$ cat src/rtl/conv_feeder.sv
// Streaming feeder for the binary-weight conv engine: reads TI kernels and DATA_WORDS
// activation words from 1-cycle-latency memories, strobes them out, then runs the compute burst.
module conv_feeder #(
  parameter int TI             = 3,
  parameter int DATA_WORDS     = 48,
  parameter int COMPUTE_CYCLES = 42,
  parameter int ADDR_W         = 12
) (
  input  logic              clk,
  input  logic              rst_n,
  input  logic              start,
  input  logic              abort,
  input  logic              hold,
  input  logic [ADDR_W-1:0] act_base,
  input  logic [ADDR_W-1:0] w_base,
  output logic              act_rd_en,
  output logic [ADDR_W-1:0] act_rd_addr,
  input  logic [6*TI-1:0]   act_rd_data,
  output logic              w_rd_en,
  output logic [ADDR_W-1:0] w_rd_addr,
  input  logic [8:0]        w_rd_data,
  output logic [6*TI-1:0]   data_out,
  output logic [8:0]        weight_out,
  output logic              buffer_data_fire,
  output logic              buffer_weight_fire,
  output logic              compute_fire,
  output logic              busy,
  output logic              done,
  output logic [2:0]        dbg_state
);

  localparam int CNT_W = $clog2(TI + DATA_WORDS + COMPUTE_CYCLES + 2);

  typedef enum logic [2:0] {
    S_IDLE    = 3'd0,
    S_LOAD_W  = 3'd1,
    S_LOAD_D  = 3'd2,
    S_COMPUTE = 3'd3,
    S_FIN     = 3'd4
  } state_t;

  state_t            r_state;
  logic [CNT_W-1:0]  r_cnt;
  logic [ADDR_W-1:0] r_act_base;
  logic              r_w_pend;
  logic              r_a_pend;

  assign dbg_state = r_state;

  // Handshake: no back-pressure on loads; a read issued in cycle t returns data in t+1,
  // which is registered and strobed in t+2. hold only gates compute_fire.
  always_ff @(posedge clk or negedge rst_n) begin
    if (!rst_n) begin
      r_state            <= S_IDLE;
      r_cnt              <= '0;
      r_act_base         <= '0;
      r_w_pend           <= 1'b0;
      r_a_pend           <= 1'b0;
      act_rd_en          <= 1'b0;
      act_rd_addr        <= '0;
      w_rd_en            <= 1'b0;
      w_rd_addr          <= '0;
      data_out           <= '0;
      weight_out         <= '0;
      buffer_data_fire   <= 1'b0;
      buffer_weight_fire <= 1'b0;
      compute_fire       <= 1'b0;
      busy               <= 1'b0;
      done               <= 1'b0;
    end else begin
      done <= 1'b0;
      // Read-return pipeline; abort kills anything still in flight.
      r_w_pend           <= w_rd_en & ~abort;
      r_a_pend           <= act_rd_en & ~abort;
      buffer_weight_fire <= r_w_pend & ~abort;
      buffer_data_fire   <= r_a_pend & ~abort;
      if (r_w_pend && !abort) weight_out <= w_rd_data;
      if (r_a_pend && !abort) data_out <= act_rd_data;

      if (abort) begin
        r_state      <= S_IDLE;
        r_cnt        <= '0;
        w_rd_en      <= 1'b0;
        act_rd_en    <= 1'b0;
        compute_fire <= 1'b0;
        busy         <= 1'b0;
      end else begin
        case (r_state)
          S_IDLE: begin
            if (start) begin
              r_act_base <= act_base;
              w_rd_addr  <= w_base;
              w_rd_en    <= 1'b1;
              busy       <= 1'b1;
              r_cnt      <= CNT_W'(1);
              r_state    <= S_LOAD_W;
            end
          end
          S_LOAD_W: begin
            if (r_cnt == CNT_W'(TI)) begin
              w_rd_en     <= 1'b0;
              act_rd_en   <= 1'b1;
              act_rd_addr <= r_act_base;
              r_cnt       <= CNT_W'(1);
              r_state     <= S_LOAD_D;
            end else begin
              w_rd_addr <= w_rd_addr + ADDR_W'(1);
              r_cnt     <= r_cnt + CNT_W'(1);
            end
          end
          S_LOAD_D: begin
            // Issue phase, then one drain cycle so the move to COMPUTE lands on the last fire.
            if (r_cnt < CNT_W'(DATA_WORDS)) begin
              act_rd_addr <= act_rd_addr + ADDR_W'(1);
              r_cnt       <= r_cnt + CNT_W'(1);
            end else if (r_cnt == CNT_W'(DATA_WORDS)) begin
              act_rd_en <= 1'b0;
              r_cnt     <= r_cnt + CNT_W'(1);
            end else begin
              r_cnt   <= '0;
              r_state <= S_COMPUTE;
            end
          end
          S_COMPUTE: begin
            compute_fire <= ~hold;
            if (!hold) begin
              if (r_cnt == CNT_W'(COMPUTE_CYCLES - 1)) begin
                r_cnt   <= '0;
                r_state <= S_FIN;
              end else begin
                r_cnt <= r_cnt + CNT_W'(1);
              end
            end
          end
          S_FIN: begin
            compute_fire <= 1'b0;
            done         <= 1'b1;
            busy         <= 1'b0;
            r_state      <= S_IDLE;
          end
          default: begin
            r_state <= S_IDLE;
          end
        endcase
      end
    end
  end

endmodule

$ cat config.mk
export PLATFORM = ihp-sg13g2
export DESIGN_NAME = conv_feeder
export DESIGN_NICKNAME = d
export VERILOG_FILES = /design/src/rtl/conv_feeder.sv
export SDC_FILE = /design/constraint.sdc
export NUM_CORES = 1
export LEC_CHECK = 0
export BUFFER_PORTS_ARGS = -buffer_cell sg13g2_buf_2
export CORE_MARGIN = 20
export CORE_UTILIZATION = 55
export CTS_CLUSTER_SIZE = 7
export DETAILED_ROUTE_END_ITERATION = 8
export HOLD_SLACK_MARGIN = 0.15
export PLACE_DENSITY = 0.84
export SKIP_CTS_REPAIR_TIMING = 1
export SLEW_MARGIN = 20
export SYNTH_ARGS = -nofsm -noshare
export SYNTH_HDL_FRONTEND = slang
export SYNTH_SLANG_ARGS = --single-unit
export TNS_END_PERCENT = 10
$ cat constraint.sdc
create_clock -name clk -period 3.3 [get_ports clk]
set_input_delay 0.495 -clock clk [delete_from_list [all_inputs] [get_ports clk]]
set_output_delay 0.495 -clock clk [all_outputs]
set_load 0.02 [all_outputs]
After elaboration in Yosys (flattened, before gate mapping)
Index checks and enable logic that the tools add are counted.

Flip-flop bits (word level): 82.

$add $sub $neg: 3. $lt $le $gt $ge: 1. Eq/ne operators: 18. Multiplexer cells: 37. Bitwise gates (word level): 6. Reduce and logical (&&, ||, !) cells: 19.

Operators by type and width (number): 7-bit 2-to-1 mux (7); 12-bit 2-to-1 mux (4); 12-bit one-hot mux with 2 select lines (2); 7-bit one-hot mux with 4 select lines (1); 12-bit by 1-bit adder with 12-bit output (second input constant) (2); 3-bit 2-to-1 mux (7); 3-bit != test (second input constant) (7); 7-bit by 6-bit == test with 1-bit output (second input constant) (2); 3-bit one-hot mux with 4 select lines (1); 4-bit AND reduction (3); 3-bit nonzero test (4); 1-bit 2-to-1 mux (11); 3-bit AND reduction (3); 2-bit != test (second input constant) (4); 1-bit one-hot mux with 2 select lines (4); 7-bit by 1-bit adder with 7-bit output (second input constant) (1); 7-bit by 2-bit == test with 1-bit output (second input constant) (1); 7-bit by 6-bit < comparator with 1-bit output (second input constant) (1); 3-bit by 2-bit == test with 1-bit output (second input constant) (2); 6-bit AND reduction (1); 5-bit nonzero test (1); 1-bit bitwise AND (4); 2-bit nonzero test (2); 3-bit by 1-bit == test with 1-bit output (second input constant) (1); other kinds (6) (8).

Depth between registers and ports, before layout
Gate-level depths: netlist of run 1.

Depth in word-level cells: 5. Depth in mapped cells: 7. Gate-level depth less buffers: 5.

Least setup slack after synthesis of run 1
No wires, ideal clock.

Path type: input-to-reg. Start point: in abort. End point: reg w_rd_addr[10]. Library setup time: 0.124 ns. Data arrival time: 1.291 ns. Required time: 3.176 ns. Path slack: 1.885 ns. Stages on the path: 6. Path through: buf_2 -> or2_1 -> nor4_2 -> buf_1 -> a21oi_1 -> a21oi_1.

Word-level cells in the longest chain between the ends: 2.

Ends and longest elaborated chain: start, declared (line 12) `input logic abort,`; 1-bit inverter (no line); 4-bit AND reduction (no line); end signal, assigned (line 92) `w_rd_addr <= w_base;`; end signal, assigned (line 107) `w_rd_addr <= w_rd_addr + ADDR_W'(1);`; end, declared (line 20) `output logic [ADDR_W-1:0] w_rd_addr,`.

No other way between the ends. A chain may end at the register's enable or synchronous reset.

Worst setup path after layout of run 1
Start point: reg r_state[0], in the netlist dbg_state[0]. End point: reg w_rd_addr[9].

Word-level cells in the longest chain between the ends: 3. Elaborated cells between the ends (all ways): 7. Classes of those cells: eq/ne: 3; mux: 1; reduce/logical: 3.

Ends and longest elaborated chain: start, declared (line 42) `state_t r_state;`; start signal, assigned (line 54) `r_state <= S_IDLE;`; start signal, assigned (line 81) `r_state <= S_IDLE;`; start signal, assigned (line 96) `r_state <= S_LOAD_W;`; 3-bit by 1-bit == test with 1-bit output / 3-bit zero test (equally long branches) (line 88) `case (r_state)`; 2-bit != test (no line) / 2-bit nonzero test (equally long branches); 4-bit AND reduction (no line).

Parallel ways exist; a longest one is shown, timed or not.

==> out/qor.txt, run 1 <==
First-pass GRT wire length = 25100 µm
Largest net degree at the start of global routing = 17
Slowest CP cell = dfrbpq_1
Initial antenna violation count = 0
Simple-Gate Fraction of Synth Area = 0.169
Global Route Usage Sum = 0.0915
F_max = 0.569 GHz
Worst slew pin tran = 0.392 ns
H-tree depth = 4
Port Buffer Count = 116
Critical Path RT = 3.51 ns
Multi-input gate area = 0.00305 mm²
Starting DRC count in detailed routing = 217
CP endpoint kind = flip-flop
Syn nets = 462
Crit Path Max Fanout = 8
IO Count = 117
Flip-flop and latch area = 0.00402 mm²
Final Cycle Share = 0.533
Final Setup Violations = 0
Most common cell in the netlist = dfrbpq_1
Violated checks = fanout limit
Row count = 29
Crit path cell chain = buf_1, inv_1, nor3_1, nor4_2, buf_1, buf_1, buf_1, buf_1, a21oi_1, a21oi_1
Final min period = 1.76 ns
Latest clock arrival within the worst-skew pair = 0.34 ns
Clock sinks = 82
GRT overflow = 0
Worst hold stages = 1
1st-pass router iterations = 5
CP Buf/Inv Count = 6
Cells on worst reg2reg path = 10
HP Class = flip-flop to flip-flop
RSZ-0062 raised after global routing = false
CP Launch Type = flip-flop
Antenna diodes = 0
Fraction of layout cells with a size suffix above 1 = 0.241
Post-Syn Area = 0.00737 mm²
# DRC = 0
GP Congestion = 0.568
Die area = 0.0243 mm²
Core region area = 0.0126 mm²
Top-area cell type share of the netlist area = 0.545
PwrDens = 286 mW/mm²
Cts bufs inserted = 17
Synth cell count leaders = dfrbpq_1 (82), o21ai_1 (46), mux2_1 (41), a21oi_1 (37), nand2_1 (23)
Clock-pin slew on the worst setup and hold paths = 0.04 ns
Fillers = 562
Ranking of synthesized cells by area = dfrbpq_1 (55%), mux2_1 (10%), o21ai_1 (5.7%), a21oi_1 (4.6%), nand2_1 (2.3%)
Die width = 156 µm
Largest family of logic cells by synthesized area = simple AND/OR/NAND/NOR gates
Synth-to-Final Area Change = 21.8%
CP top delay family = buffers and inverters
Fin Hold WS = 0.294 ns
Critical path class = flip-flop to flip-flop
Max-cap violations = 0
Crit-path most repeated cell = buf_1
Fin nets = 612
WP data arrival = 1.97 ns
Mean number of vias per cell = 6.42
DRT antenna net count = 0
HPWL Detailed = 12700 µm
Status = finished with violations
Leak Pwr = 0.290 µW
Vias in the first global route = 3660
Count of different cell masters after synthesis = 29
Tap Count = 0
Register bit total from synthesis = 82
VDD IR max = 2.90 mV
Vias = 3646
Worst path depth = 10
Complex-gate fraction of the synthesized area = 0.144
Most used DFF post-synth = dfrbpq_1
XOR/XNOR Fraction of Synth Area = 0
Post-synthesis mux area share = 0.101
Final Hold Viols = 0
Wire length per cell = 28.5 µm
CTS Buffer Depth = 2
Max-fanout violation count = 1
Total negative setup slack = 0 ns
CTS tree = built
Most area-hungry cell type in the Yosys netlist = dfrbpq_1
Post-route clock skew = 0.00575 ns
Ys Warns = 1
Initial Util = 0.584
Fin. max-slew vios = 0
Synth Instances = 406
Die Y = 156 µm
Relative slew slack = 0.844
CTS Root Buffer Type = buf_4
Routed WL = 16200 µm
Critical Path Max Stage Delay = 0.23 ns
Sequential fraction of the synthesis area = 0.545
Syn avg cell area = 18.2 µm²
per-layer routing:
| layer | track usage | vias to the layer above | wire [µm] |
|---|---|---|---|
| Metal1 | - | 1831 | - |
| Metal5 | 0 | - | 39 |
| Metal3 | 0.146 | 135 | 7520 |
| Metal2 | 0.228 | 1676 | 7910 |
| Metal4 | 0.00210 | 4 | 704 |
worst paths after layout:
| kind | startpoint | endpoint | slack, ns |
|---|---|---|---|
| setup / recovery | dbg_state[0] | w_rd_addr[9] | 1.54 |
| setup reg to reg | dbg_state[0] | w_rd_addr[9] | 1.54 |
| hold / removal | act_rd_en | r_a_pend | 0.29 |
| min in group asynchronous | rst_n | w_rd_addr[9] | 0.39 |
| max in group asynchronous | rst_n | weight_out[8] | 2.18 |
| hold reg to reg | act_rd_en | r_a_pend | 0.29 |
logic make-up after synthesis:
| group | after synthesis |
|---|---|
| AO/OA/AOI/OAI | 108 |
| multiplexers | 41 |
| flip-flops | 82 |
| AND/OR/NAND/NOR | 132 |
| buffers and inverters | 43 |
state kept, by name, summed over array words and instances, names as in the netlist:
register            flops
act_rd_addr            12
act_rd_en               1
buffer_data_fire        1
buffer_weight_fire      1
busy                    1
compute_fire            1
data_out               18
dbg_state               3
done                    1
r_a_pend                1
r_act_base             12
r_cnt                   7
r_w_pend                1
w_rd_addr              12
w_rd_en                 1
weight_out              9
where the power goes:
part	internal (µW)	total (µW)	switching, µW
combinational	156	350	194
sequential	1500	1580	71.4
clock	378	640	261
total	2040	2570	527
cell type report:
cell class / count / share of cell area
Multi-Input combinational cell: 281 / 0.340
Sequential cell: 82 / 0.448
Clock buffer: 17 / 0.0437
Clock inverter: 14 / 0.00849
Inverter: 19 / 0.0115
Timing Repair Buffer: 155 / 0.149
placed cells by master, fill, tap and decap left out:
cell	n
nor4_2	1
a22oi_1	11
and2_1	10
nand2b_1	9
a21oi_2	1
nor4_1	7
inv_1	33
or4_1	2
or2_1	4
nor2_1	16
a21oi_1	37
dfrbpq_1	82
and4_1	2
or3_1	3
and3_1	6
nand3b_1	6
a221oi_1	4
buf_2	116
a21o_1	9
nor2_2	2
buf_8	16
nand2_1	23
o21ai_1	46
nand3_1	17
buf_4	1
mux2_1	41
buf_1	39
nor2b_1	9
nor3_1	6
nand4_1	9
per-stage QoR:
| stage | cell area (µm²) | util | setup slack, ns | cells | power [µW] |
|---|---|---|---|---|---|
| floorplan | 7370 | - | 1.88 | 406 | 1760 |
| global placement | 8510 | 0.674 | 1.49 | 537 | 1920 |
| detailed placement | 8510 | 0.674 | 1.46 | 537 | 1940 |
| CTS | 8980 | 0.711 | 1.58 | 568 | 2580 |
| global route | 8980 | 0.711 | 1.39 | 568 | 2650 |
| finish | 8980 | 0.711 | 1.54 | 568 | 2570 |
(Power assumes the default switching activity.)
==> run 2: changes to the inputs <==
--- a/config.mk
+++ b/config.mk
@@ -7,11 +7,11 @@
 export LEC_CHECK = 0
 export BUFFER_PORTS_ARGS = -buffer_cell sg13g2_buf_2
 export CORE_MARGIN = 20
-export CORE_UTILIZATION = 55
+export CORE_UTILIZATION = 48
 export CTS_CLUSTER_SIZE = 7
 export DETAILED_ROUTE_END_ITERATION = 8
 export HOLD_SLACK_MARGIN = 0.15
-export PLACE_DENSITY = 0.84
+export PLACE_DENSITY = 0.78
 export SKIP_CTS_REPAIR_TIMING = 1
 export SLEW_MARGIN = 20
 export SYNTH_ARGS = -nofsm -noshare
==> constraint.sdc (replaced) <==
create_clock -name clk -period 1.5 [get_ports clk]
set_input_delay 0.225 -clock clk [delete_from_list [all_inputs] [get_ports clk]]
set_output_delay 0.225 -clock clk [all_outputs]
set_load 0.02 [all_outputs]
==> run 2 against run 1 <==
Net effect: the flow still finishes with violations (fanout limit); clock skew decreased by 0.0014 ns; count of clock-buffer cells in the layout unchanged; sequential cell count stayed put; critical endpoint is now act_rd_addr[8]; largest cell class unchanged.
==> out/qor.txt, run 2 (same netlist as run 1, synthesis figures left out) <==
R2R setup slack = 0.11 ns
Core region area = 0.0149 mm²
Violated checks = fanout limit
Critical Path Max Stage Delay = 0.28 ns
Die width = 164 µm
HPWL Detailed = 12200 µm
CP Buf/Inv Count = 1
Fin nets = 684
CTS Root Buffer Type = buf_4
Final Setup Violations = 0
Tap Count = 0
Commonest non-fill, non-tap cell in the layout = buf_2
Leak Pwr = 0.393 µW
Fraction of layout cells with a size suffix above 1 = 0.225
Port Buffer Count = 116
Largest net degree at the start of global routing = 17
Initial Util = 0.494
1st-pass router iterations = 4
Final worst slack = 0.109 ns
Routing usage on Metal3 = 0.130
Clock-pin slew on the worst setup and hold paths = 0.03 ns
Reg-to-reg startpoint = r_cnt[6]
H-tree depth = 4
Placed cell area = 0.00867 mm²
Relative slew slack = 0.837
Vias in the first global route = 3677
# DRC = 0
Die Y = 164 µm
HP Start = hold
Worst slew pin tran = 0.408 ns
Crit Path Max Fanout = 7
Latest clock arrival within the worst-skew pair = 0.33 ns
Min-Delay Endpoint = compute_fire
Total power = 5770 µW
Final Hold Viols = 0
Slowest CP cell = or4_1
Grt Metal4 use = 0.00223
Starting DRC count in detailed routing = 203
Final Cell Area = 0.0100 mm²
GP Congestion = 0.548
Routed WL = 17700 µm
VDD IR max = 12.3 mV
Crit path cell chain = or4_1, or4_1, a21oi_2, buf_1, o21ai_1, a22oi_1
WP data arrival = 1.59 ns
CTS Buffer Depth = 2
Clock sinks = 82
IO Count = 117
Metal2 Resource Use GR = 0.187
Total negative setup slack = 0 ns
R2r endpoint = act_rd_addr[8]
CTS tree = built
PwrDens = 576 mW/mm²
Global-route layer with the greatest usage = Metal2
Fin. max-slew vios = 0
RSZ-0062 raised after global routing = false
Final Cycle Share = 0.927
Initial antenna violation count = 0
Fillers = 654
Final min period = 1.39 ns
CP Launch Type = flip-flop
Antenna diodes = 0
Die area = 0.0269 mm²
Post-place setup slack = 0.142 ns
Status = finished with violations
Post-layout util = 0.672
Global Route Usage Sum = 0.0781
Max-fanout violation count = 1
F_max = 0.719 GHz
Critical path class = flip-flop to flip-flop
Wire length per cell = 27.7 µm
DRT antenna net count = 0
CP top delay family = simple AND/OR/NAND/NOR gates
Post-route clock skew = 0.00438 ns
CP endpoint kind = flip-flop
Row count = 32
Synth-to-Final Area Change = 36.0%
Vias = 3908
Biggest register = data_out
Cts bufs inserted = 17
Crit-path most repeated cell = or4_1
Max-cap violations = 0
Cells on worst reg2reg path = 6
Max FFs per register = 18
Critical Path RT = 1.70 ns
Mean number of vias per cell = 6.11
First-pass GRT wire length = 23800 µm
Most frequent cells in the layout = buf_2 (119), dfrbpq_1 (82), dlygate4sd3_1 (54)
HP Class = input port to flip-flop
GRT overflow = 0
Worst hold stages = 4
[run 2: cell count changes in the layout (fill, tap and decap cells not counted)]
cell           previous run  this run
buf_2                   116       119
dlygate4sd3_1             0        54
buf_1                    39        50
buf_4                     1         5
[run 2: layer usage]
| metal | up-vias | wire length (µm) | part of all wire |
|---|---|---|---|
| Metal1 | 1982 | - | - |
| Metal2 | 1815 | 9300 | 0.52 |
| Metal3 | 111 | 7920 | 0.45 |
| Metal4 | 0 | 517 | 0.029 |
| Metal5 | - | 0 | 0 |
[run 2: worst max path at each step]
stage                       startpoint              to  slack, ns  depth (start not counted)
after global routing          r_cnt[6]  act_rd_addr[8]       0.01                          6
after detailed placement      r_cnt[6]  act_rd_addr[5]       0.14                          6
after global placement        r_cnt[6]  act_rd_addr[7]       0.19                          6
final                         r_cnt[6]  act_rd_addr[8]       0.11                          6
after floorplan           dbg_state[2]  act_rd_addr[0]       0.22                          6
after CTS                     r_cnt[6]  act_rd_addr[5]       0.13                          6
[run 2: report_power, final]
part	internal, µW	switching (µW)
sequential	3310	154
clock	832	586
combinational	430	458
[run 2: worst min-delay path: stages]
cell	delay, ns
buf_2	0.08
nand3b_1	0.09
o21ai_1	0.05
nor3_1	0.04
[run 2: per-stage QoR]
| stage | instances | hold WS, ns |
|---|---|---|
| after floorplan | 406 | 0.298 |
| after global placement | 555 | 0.279 |
| after detailed placement | 555 | 0.287 |
| after CTS | 586 | 0.0692 |
| after global routing | 640 | 0.159 |
| final | 640 | 0.194 |
[run 2: cell type report]
| type | instances | area (µm²) | share of cell area |
|---|---|---|---|
| Inverter | 19 | 103 | 0.0103 |
| Multi-Input combinational cell | 281 | 3050 | 0.304 |
| Clock inverter | 14 | 76.2 | 0.00760 |
| Timing Repair Buffer | 227 | 2380 | 0.238 |
| Clock buffer | 17 | 392 | 0.0391 |
| Sequential cell | 82 | 4020 | 0.401 |
==> run 3: changes to the inputs <==
--- a/config.mk
+++ b/config.mk
@@ -5,6 +5,7 @@
 export SDC_FILE = /design/constraint.sdc
 export NUM_CORES = 1
 export LEC_CHECK = 0
+export ABC_AREA = 1
 export BUFFER_PORTS_ARGS = -buffer_cell sg13g2_buf_2
 export CORE_MARGIN = 20
 export CORE_UTILIZATION = 48
==> run 3 against run 2 <==
Net effect: the run still ends with fanout limit unresolved; register-to-register slack barely moved; combinational power increased to 3.2 times the previous value; via count fell by 7.1%; clock skew is 0.00071 ns higher; sequential share of layout area is 1.6 points higher; final cell count rose by 1.1%; largest power group unchanged; highest routed layer unchanged.
==> out/qor.txt, run 3 <==
Status = finished with violations
Violated checks = fanout limit
Metal3 WL = 6650 µm
CTS tree = built
Cts bufs inserted = 17
Leak Pwr = 0.365 µW
Post-Place Cells = 564
CP endpoint kind = flip-flop
Total negative setup slack = 0 ns
Crit Path Max Fanout = 8
Mean number of vias per cell = 5.61
GRT overflow = 0
H-tree depth = 4
Port Buffer Count = 116
Sequential fraction of the synthesis area = 0.566
Fin nets = 691
Psw = 2650 µW
Syn avg cell area = 16.9 µm²
Critical path class = input port to flip-flop
GP Congestion = 0.561
Starting DRC count in detailed routing = 199
CP Buf/Inv Count = 4
Crit-path most repeated cell = buf_1
Register bit total from synthesis = 82
Crit path cell chain = dlygate4sd3_1, buf_2, buf_1, nor2_1, a221oi_1, nand2_2, buf_1, o21ai_1
IO Count = 117
PwrDens = 925 mW/mm²
Final Cycle Share = 0.926
Die area = 0.0261 mm²
Syn nets = 477
Initial Util = 0.499
HPWL Detailed = 11900 µm
CP top delay family = buffers and inverters
VDD IR max = 9.07 mV
Row count = 31
Vias in the first global route = 3533
Post-layout util = 0.678
Net Sw Frac = 0.297
Commonest non-fill, non-tap cell in the layout = buf_2
Combinational fraction of design power = 0.323
Critical Path RT = 1.70 ns
Max-fanout violation count = 1
Core region area = 0.0142 mm²
Most area-hungry cell type in the Yosys netlist = dfrbpq_1
Fin. max-slew vios = 0
Clock-pin slew on the worst setup and hold paths = 0.04 ns
Metal2 WL = 8780 µm
Int Pwr = 6270 µW
Ys Warns = 1
Clock share of power = 0.158
1st-pass router iterations = 4
Max FFs per register = 18
Initial antenna violation count = 0
# DRC = 0
Vias = 3629
Most frequent cells in the layout = buf_2 (119), dfrbpq_1 (82), inv_1 (68)
F_max = 0.720 GHz
Die width = 162 µm
Most common cell in the netlist = dfrbpq_1
Critical Path Max Stage Delay = 0.36 ns
Top-area cell type share of the netlist area = 0.566
Synth-to-Final Area Change = 35.9%
Post-route clock skew = 0.00509 ns
Tap Count = 0
Sequential power share = 0.519
Global Route Usage Sum = 0.0769
Total power = 8920 µW
Synth Instances = 421
RSZ-0062 raised after global routing = false
HP Class = input port to flip-flop
Count of different cell masters after synthesis = 29
Antenna diodes = 0
Slowest CP cell = dlygate4sd3_1
Synth cell count leaders = dfrbpq_1 (82), nand2_1 (60), inv_1 (54), o21ai_1 (47), nor2_1 (36)
Max-cap violations = 0
Most used DFF post-synth = dfrbpq_1
First-pass GRT wire length = 22800 µm
Post-Syn Area = 0.00710 mm²
Latest clock arrival within the worst-skew pair = 0.33 ns
DRT antenna net count = 0
Final min period = 1.39 ns
Clock sinks = 82
Wire length per cell = 24.5 µm
Routed Metal4 length = 452 µm
CP Launch Type = input port
CTS Buffer Depth = 2
Die Y = 162 µm
Relative slew slack = 0.891
Final Hold Viols = 0
Final Non-Filler Cells = 647
WP data arrival = 1.59 ns
Worst slew pin tran = 0.274 ns
CTS Root Buffer Type = buf_4
Fraction of layout cells with a size suffix above 1 = 0.243
Final Setup Violations = 0
Biggest register = data_out
Fin Hold WS = 0.186 ns
Routed WL = 15900 µm
Ranking of synthesized cells by area = dfrbpq_1 (57%), mux2_1 (6.9%), nand2_1 (6.1%), o21ai_1 (6.0%), inv_1 (4.1%)
Largest net degree at the start of global routing = 17
run 3: metal layers:
metal | share of wire | vias to the layer above | GRT usage
Metal4 | 0.028 | 0 | 0.000873
Metal3 | 0.42 | 106 | 0.120
Metal2 | 0.55 | 1625 | 0.195
Metal5 | 0 | - | 0
Metal1 | - | 1898 | -
run 3: worst paths after layout:
| kind | from | end | slack [ns] | cells past startpoint |
|---|---|---|---|---|
| max in group asynchronous | rst_n | w_rd_addr[10] | 0.54 | 4 |
| worst min register to register | act_rd_en | r_a_pend | 0.29 | 2 |
| min in group asynchronous | rst_n | buffer_data_fire | 0.48 | 2 |
| worst max-delay path | abort | r_act_base[10] | 0.11 | 8 |
| worst min-delay path | w_base[11] | w_rd_addr[11] | 0.19 | 4 |
| worst max register to register | dbg_state[0] | w_rd_addr[2] | 0.12 | 10 |
run 3: layout make-up:
cell class              count  area, µm²
repair buffers            209       2210
flip-flops and latches     82       4020
inverters                  57        319
clock buffers              17        392
clock inverters            14       76.2
multi-input cells         268       2630
fillers                   653       4580
run 3: logic make-up (layout without fill, tap and decap cells):
| kind of cell | after synthesis | count (layout) | share of synthesized area |
|---|---|---|---|
| DFF | 82 | 82 | 0.566 |
| buffers and inverters | 71 | 297 | 0.0637 |
| muxes | 27 | 27 | 0.0690 |
| and+or+nand+nor | 145 | 145 | 0.168 |
| xor gates and xnor gates | 2 | 2 | 0.00409 |
| AOI/OAI and AO/OA | 94 | 94 | 0.129 |
run 3: worst min-delay path, cell delays in order:
cell and delay (ns):
buf_2 0.05, nand2b_1 0.08, a21oi_1 0.08, nor2_1 0.04
run 3: power by group through the flow:
stage	Clock (µW)	Combinational [µW]	Sequential, µW
floorplan	0	1310	5000
global placement	0	2700	4620
detailed placement	0	2750	4660
CTS	1440	2780	4630
global route	1530	3160	4710
finish	1410	2880	4630
run 3: per-stage QoR:
step,setup slack (ns),area [µm²]
after floorplan,0.300,7100
after global routing,0.00884,9650
after global placement,0.207,8330
final,0.111,9650
after detailed placement,0.139,8330
after CTS,0.134,8800
